**src/rtl/pwm_pkg.sv**
```systemverilog
// Shared types and constants for the PWM ramp scheduler.
package pwm_pkg;

  typedef logic [7:0] pwm_width_t;

  typedef enum logic [1:0] {
    RUN     = 2'd0,
    PAUSED  = 2'd1,
    TIMEOUT = 2'd2
  } sched_state_t;

  localparam pwm_width_t PWM_NEUTRAL = 8'd127;

endpackage

```
**src/rtl/pwm_slew_channel.sv**
```systemverilog
// One PWM channel: width register stepped toward its effective target once per frame.
// Build option PWM_RAMP_REVERSE_HOLD_EN parks the width at neutral on a direction reversal.
module pwm_slew_channel
  import pwm_pkg::*;
#(
  parameter int unsigned STEP_MAX = 8,
  parameter pwm_width_t  NEUTRAL  = PWM_NEUTRAL
`ifdef PWM_RAMP_REVERSE_HOLD_EN
  ,
  parameter int unsigned HOLD_FRAMES = 5
`endif
) (
  input  logic       clk_12MHz,
  input  logic       reset_n,
  input  logic       step,
  input  pwm_width_t eff,
  output pwm_width_t width
);

  localparam logic [9:0] StepMax = 10'(STEP_MAX);

  pwm_width_t        width_q;
  pwm_width_t        width_d;
  pwm_width_t        slew;
  logic signed [9:0] diff;
  logic        [9:0] mag;

  // When |diff| exceeds the step the +/- step cannot leave 0..255.
  always_comb begin
    diff = $signed({2'b00, eff}) - $signed({2'b00, width_q});
    mag  = diff[9] ? 10'(-diff) : 10'(diff);
    if (mag <= StepMax) begin
      slew = eff;
    end else if (diff[9]) begin
      slew = width_q - StepMax[7:0];
    end else begin
      slew = width_q + StepMax[7:0];
    end
  end

`ifdef PWM_RAMP_REVERSE_HOLD_EN
  localparam int unsigned HoldW = (HOLD_FRAMES > 0) ? $clog2(HOLD_FRAMES + 1) : 1;

  logic [HoldW-1:0] hold_q;
  logic [HoldW-1:0] hold_d;
  logic             crossing;

  always_comb begin
    crossing = ((width_q < NEUTRAL) && (slew > NEUTRAL)) ||
               ((width_q > NEUTRAL) && (slew < NEUTRAL));
    width_d  = width_q;
    hold_d   = hold_q;
    if (step) begin
      if (hold_q != '0) begin
        hold_d = hold_q - HoldW'(1);
      end else if (crossing) begin
        width_d = NEUTRAL;
        hold_d  = HoldW'(HOLD_FRAMES);
      end else begin
        width_d = slew;
      end
    end
  end

  always_ff @(posedge clk_12MHz or negedge reset_n) begin
    if (!reset_n) begin
      hold_q <= '0;
    end else begin
      hold_q <= hold_d;
    end
  end
`else
  always_comb begin
    width_d = step ? slew : width_q;
  end
`endif

  always_ff @(posedge clk_12MHz or negedge reset_n) begin
    if (!reset_n) begin
      width_q <= NEUTRAL;
    end else begin
      width_q <= width_d;
    end
  end

  assign width = width_q;

endmodule

```
**src/rtl/pwm_ramp_scheduler.sv**
```systemverilog
// Frame-synchronous, slew-limited width sequencer for the left/right PWM generators.
// Build option PWM_RAMP_REVERSE_HOLD_EN enables the neutral hold on direction reversal.
module pwm_ramp_scheduler
  import pwm_pkg::*;
#(
  parameter int unsigned FRAME_CYCLES = 240000,
  parameter int unsigned STEP_MAX     = 8,
  parameter int unsigned WDOG_FRAMES  = 25,
  parameter pwm_width_t  NEUTRAL      = PWM_NEUTRAL
`ifdef PWM_RAMP_REVERSE_HOLD_EN
  ,
  parameter int unsigned HOLD_FRAMES  = 5
`endif
) (
  input  logic       clk_12MHz,
  input  logic       reset_n,
  input  logic [7:0] target_left,
  input  logic [7:0] target_right,
  input  logic       target_valid,
  input  logic       pause,
  output logic [7:0] width_left,
  output logic [7:0] width_right,
  output logic       frame_tick,
  output logic [1:0] state,
  output logic       at_target
);

  localparam int unsigned      CntW    = (FRAME_CYCLES > 1) ? $clog2(FRAME_CYCLES) : 1;
  localparam int unsigned      WdogW   = $clog2(WDOG_FRAMES + 1);
  localparam logic [CntW-1:0]  CntLast = CntW'(FRAME_CYCLES - 1);
  localparam logic [WdogW-1:0] WdogMax = WdogW'(WDOG_FRAMES);

  logic [CntW-1:0]  cnt_q;
  logic [CntW-1:0]  cnt_d;
  logic             boundary;
  logic             frame_tick_q;
  logic [WdogW-1:0] wdog_q;
  logic [WdogW-1:0] wdog_d;
  logic             wdog_expire;
  pwm_width_t       tgt_left_q;
  pwm_width_t       tgt_right_q;
  pwm_width_t       eff_left;
  pwm_width_t       eff_right;
  pwm_width_t       w_left;
  pwm_width_t       w_right;
  sched_state_t     state_q;
  sched_state_t     state_d;

  // A command on the boundary cycle wins over the increment, so no timeout that frame.
  always_comb begin
    boundary    = (cnt_q == CntLast);
    cnt_d       = boundary ? '0 : cnt_q + CntW'(1);
    wdog_d      = wdog_q;
    if (target_valid) begin
      wdog_d = '0;
    end else if (boundary && (wdog_q != WdogMax)) begin
      wdog_d = wdog_q + WdogW'(1);
    end
    wdog_expire = boundary && !target_valid && (wdog_q >= WdogMax - WdogW'(1));
  end

  always_comb begin
    state_d = state_q;
    if (pause) begin
      state_d = PAUSED;
    end else begin
      unique case (state_q)
        RUN:     if (wdog_expire) state_d = TIMEOUT;
        PAUSED:  state_d = TIMEOUT;
        TIMEOUT: if (target_valid) state_d = RUN;
        default: state_d = TIMEOUT;
      endcase
    end
  end

  always_ff @(posedge clk_12MHz or negedge reset_n) begin
    if (!reset_n) begin
      cnt_q        <= '0;
      frame_tick_q <= 1'b0;
      wdog_q       <= '0;
      state_q      <= TIMEOUT;
      tgt_left_q   <= NEUTRAL;
      tgt_right_q  <= NEUTRAL;
    end else begin
      cnt_q        <= cnt_d;
      frame_tick_q <= boundary;
      wdog_q       <= wdog_d;
      state_q      <= state_d;
      if (target_valid) begin
        tgt_left_q  <= target_left;
        tgt_right_q <= target_right;
      end
    end
  end

  assign eff_left  = (state_q == RUN) ? tgt_left_q : NEUTRAL;
  assign eff_right = (state_q == RUN) ? tgt_right_q : NEUTRAL;

  pwm_slew_channel #(
    .STEP_MAX    (STEP_MAX),
    .NEUTRAL     (NEUTRAL)
`ifdef PWM_RAMP_REVERSE_HOLD_EN
    ,
    .HOLD_FRAMES (HOLD_FRAMES)
`endif
  ) u_left (
    .clk_12MHz (clk_12MHz),
    .reset_n   (reset_n),
    .step      (boundary),
    .eff       (eff_left),
    .width     (w_left)
  );

  pwm_slew_channel #(
    .STEP_MAX    (STEP_MAX),
    .NEUTRAL     (NEUTRAL)
`ifdef PWM_RAMP_REVERSE_HOLD_EN
    ,
    .HOLD_FRAMES (HOLD_FRAMES)
`endif
  ) u_right (
    .clk_12MHz (clk_12MHz),
    .reset_n   (reset_n),
    .step      (boundary),
    .eff       (eff_right),
    .width     (w_right)
  );

  assign width_left  = w_left;
  assign width_right = w_right;
  assign frame_tick  = frame_tick_q;
  assign state       = state_q;
  assign at_target   = (w_left == eff_left) && (w_right == eff_right);

endmodule

```
**config.mk**
```make
export PLATFORM = asap7
export DESIGN_NAME = pwm_ramp_scheduler
export DESIGN_NICKNAME = d
export VERILOG_FILES = /design/src/rtl/pwm_pkg.sv /design/src/rtl/pwm_slew_channel.sv /design/src/rtl/pwm_ramp_scheduler.sv
export SDC_FILE = /design/constraint.sdc
export NUM_CORES = 1
export LEC_CHECK = 0
export ABC_CLOCK_PERIOD_IN_PS = 650
export BUFFER_PORTS_ARGS = -buffer_cell BUFx2_ASAP7_75t_R
export CAP_MARGIN = 20
export CORE_MARGIN = 1
export CORE_UTILIZATION = 55
export CORNER = TC
export DETAILED_ROUTE_END_ITERATION = 7
export PLACE_DENSITY = 0.82
export SKIP_CTS_REPAIR_TIMING = 1
export SLEW_MARGIN = 20
export SYNTH_ARGS = -nofsm -noshare
export SYNTH_HDL_FRONTEND = slang
export SYNTH_SLANG_ARGS = --single-unit
```
**constraint.sdc**
```tcl
# times in ps, capacitances in fF
create_clock -name clk_12MHz -period 650 [get_ports clk_12MHz]
set_input_delay 130 -clock clk_12MHz [delete_from_list [all_inputs] [get_ports clk_12MHz]]
set_output_delay 130 -clock clk_12MHz [all_outputs]
set_load 3 [all_outputs]
```
==> results_dict.tcl <==
set metrics [dict create \
    run_status "completed" \
    firstDrtPassIters 4 \
    wl_m4_microns 153 \
    floorplan.core_area_sq_um 117.8 \
    syn-instance-count 489 \
    insertion_delay_ps 63 \
    drt-vias-per-instance 7.502 \
    pin_count_of_the_biggest_net_entering_global_routing 45 \
    cts_tree "done" \
    synth-seq-cells 58 \
    final_sum_of_negative_setup_slack_ps 0 \
    fin_nets 597 \
    timing.final.setup_violations 0 \
    global_route_wire_length_before_repair_mm 2.165 \
    die_h_microns 12.96 \
    finalCoreUtilization 0.6252 \
    worst-r2r-setup-slack_ps 90 \
    drc_violation_count_after_routing 0 \
    worst-r2r-cell-count 13 \
    postSynth.asyncResetShare 1.000 \
    total_leakage_power_nw 55.28 \
    setup_slack_ps 90.09 \
    min-delay-path-class "flop to flop" \
    floorplan.io_pins 40 \
    areaGrowthSynthToFinish_pct 11.40 \
    fin_crit_sh 0.8614 \
    worst_slew_pin_slew_ps 238.9 \
    clkSinkCount 58 \
    clock.fmax_ghz 1.786 \
    post_synth_instance_area_sq_um 66.12 \
    synth.top_cell.area_share 0.3325 \
    final-max-slew-violation-count 0 \
    register_area_share_after_synthesis 0.3325 \
    row_count 40 \
    critical_path.startpoint_type "flop" \
    grtUsageTotal 0.09924 \
    max_slew_margin 0.2533 \
    synth_warnings 1 \
    postRouteWirelength_mm 1.315 \
    clkSlewWorstSetupHoldPaths_ps 20 \
    top_cells_by_area_synth "DFFASRHQNx1 33%, XNOR2x2 7.0%, AO21x1 6.0%" \
    floorplan.die_area_sq_um 168.1 \
    cts.htree.levels 3 \
    topmost_layer_with_routed_signal_wires "M5" \
    numCtsBuffers 9 \
    finalHoldViolCount 0 \
    vias 4929 \
    timing.critical_path.to_type "flop" \
    critPathMaxFanout 27 \
    worstHoldStart "cnt_q[0]" \
    post-synth-top-area-cell "DFFASRHQNx1" \
    routed_antenna_nets 0 \
    nFillCells 621 \
    wl_m2_microns 475 \
    dp_hpwl_microns 964.2 \
    max-clock-path-buffers 2 \
    power.ir.vdd_worst_mv 1.356 \
    antenna_cells_inserted 0 \
    grt_setup_unrepaired "no" \
    floorplan.die.width_microns 12.96 \
    synthDistinctLibCells 42 \
    buffer_ports.inserted 39 \
    reg2reg_from "state[0]" \
    cts.root.buffer_cell "BUFx4" \
    finalClockSkew_ps 4.256 \
    start_util 0.5613 \
    critical_path_arrival_ps 615 \
    average_size_of_a_mapped_cell_sq_um 0.1352 \
    timing.rr.end "u_right.width[6]" \
    worst_setup_path_endpoint "u_right.width[6]" \
    max-cap-violations 0 \
    worst_ep_required_time_ps 705 \
    drtIter0Drc 146 \
    wl_m3_microns 660 \
    place_congestion 0.6090 \
    critPathLaunch "state[0]" \
    overflow 0 \
    layout-drive-gt1-share 0.3553 \
    dp_worst_setup_slack_ps 98.90 \
    setup.worst_path.class "flop to flop" \
    drt-wirelength-per-cell_microns 2.002 \
    yosys_most_used_dff "DFFASRHQNx1" \
    power.density_nw_per_um2 2904 \
    grt_pass1_vias 4430 \
    min_period_ps 559.9 \
]
## report_power, final
group | switching [mW] | internal, mW | leakage [nW]
registers | 0.00456 | 0.0694 | 8.94
logic | 0.0278 | 0.0248 | 44.1
clock network | 0.0388 | 0.0486 | 2.24
## critical path: stages, from the launching register on
cell and delay, ps:
DFFASRHQNx1 102, NAND2x2 62, AO32x1 51, AO21x1 34, OR3x1 33, AO21x1 29, NAND2x2 23, INVx2 17
FAx1 40, FAx1 35, XNOR2x2 36, OR3x1 29, AO21x1 20, OA211x2 34
## how the worst min path moves through the flow
stage / endpoint / slack (ps) / cells after the start
floorplan: cnt_q[0] / 55 / 0
global placement: cnt_q[0] / 56 / 0
detailed placement: cnt_q[0] / 57 / 0
CTS: cnt_q[0] / 60 / 0
global route: cnt_q[0] / 63 / 0
finish: cnt_q[0] / 60 / 0
## registers in the layout (all words and copies together), names as in the netlist
signal,cells
u_left.width,8
tgt_left_q,8
tgt_right_q,8
state,2
cnt_q,18
frame_tick,1
u_right.width,8
wdog_q,5
## metrics by stage
stage	power, mW	hold WS (ps)	instance area, sq um	cells
2_1_floorplan	0.1202	55.10	68.61	546
3_5_place_dp	0.1278	57.04	71.86	642
4_1_cts	0.2141	60.09	73.66	657
3_3_place_gp	0.1271	56.48	71.86	642
6_report	0.2139	59.91	73.66	657
5_1_grt	0.2208	62.64	73.66	657
## cell families (layout without fill, tap and decap cells)
group,after synthesis,after routing,share of synthesized area
AO/OA/AOI/OAI,148,148,0.2547
other,1,58,0.0006615
adder cells (fa/ha/maj),5,5,0.01433
AND/OR/NAND/NOR,158,158,0.2254
buffers and inverters,75,106,0.06571
flip-flops,58,58,0.3325
XOR/XNOR,44,44,0.1067
## placed cells by master, fill, tap and decap left out, types with 10 or more instances in the layout
cell / count
AND2x2: 32
AND3x1: 18
AO21x1: 45
AO221x1: 10
AO32x1: 11
BUFx2: 40
DFFASRHQNx1: 58
INVx1: 46
NAND2x1: 22
NOR2x1: 16
OA211x2: 22
OA21x2: 24
OAI21x1: 11
OR2x2: 10
OR3x1: 28
TIEHIx1: 58
XNOR2x2: 29
XOR2x2: 15
## metal layers
| layer | global-route usage | up-vias |
|---|---|---|
| M1 | - | 1830 |
| M2 | 0.2362 | 2696 |
| M3 | 0.1993 | 372 |
| M4 | 0.02824 | 31 |
| M5 | 0.02274 | 0 |
| M6 | 0 | 0 |
| M7 | 0 | - |
## synth_stat cells (3+ instances only)
cell	count
OR4x1	9
OR3x1	28
OA211x2	22
INVx2	4
AND4x1	7
XOR2x2	15
BUFx3	6
AND3x1	18
AO32x1	11
AO221x1	10
NOR2x1	16
OR2x2	10
OAI21x1	11
AND2x2	32
OA21x2	24
XNOR2x2	29
DFFASRHQNx1	58
NOR3x1	3
NAND2x1	22
OR5x1	4
FAx1	4
AOI21x1	7
AO211x2	3
INVx1	46
NAND3x1	3
AO22x1	6
BUFx2	16
AO21x1	45
## final cells by class
cell class                 instances  area, sq um  share of cell area
clock buffer                      14        1.720             0.02336
clock inverter                     1      0.07290           0.0009897
inverter                          50        2.245             0.03048
multi-input combinational        355        39.75              0.5396
sequential                        58        21.99              0.2985
tap                               80        2.333             0.03167
tie                               58        2.537             0.03444
timing repair buffer              41        3.018             0.04097
Note: power is estimated with default switching activity, not from simulation.
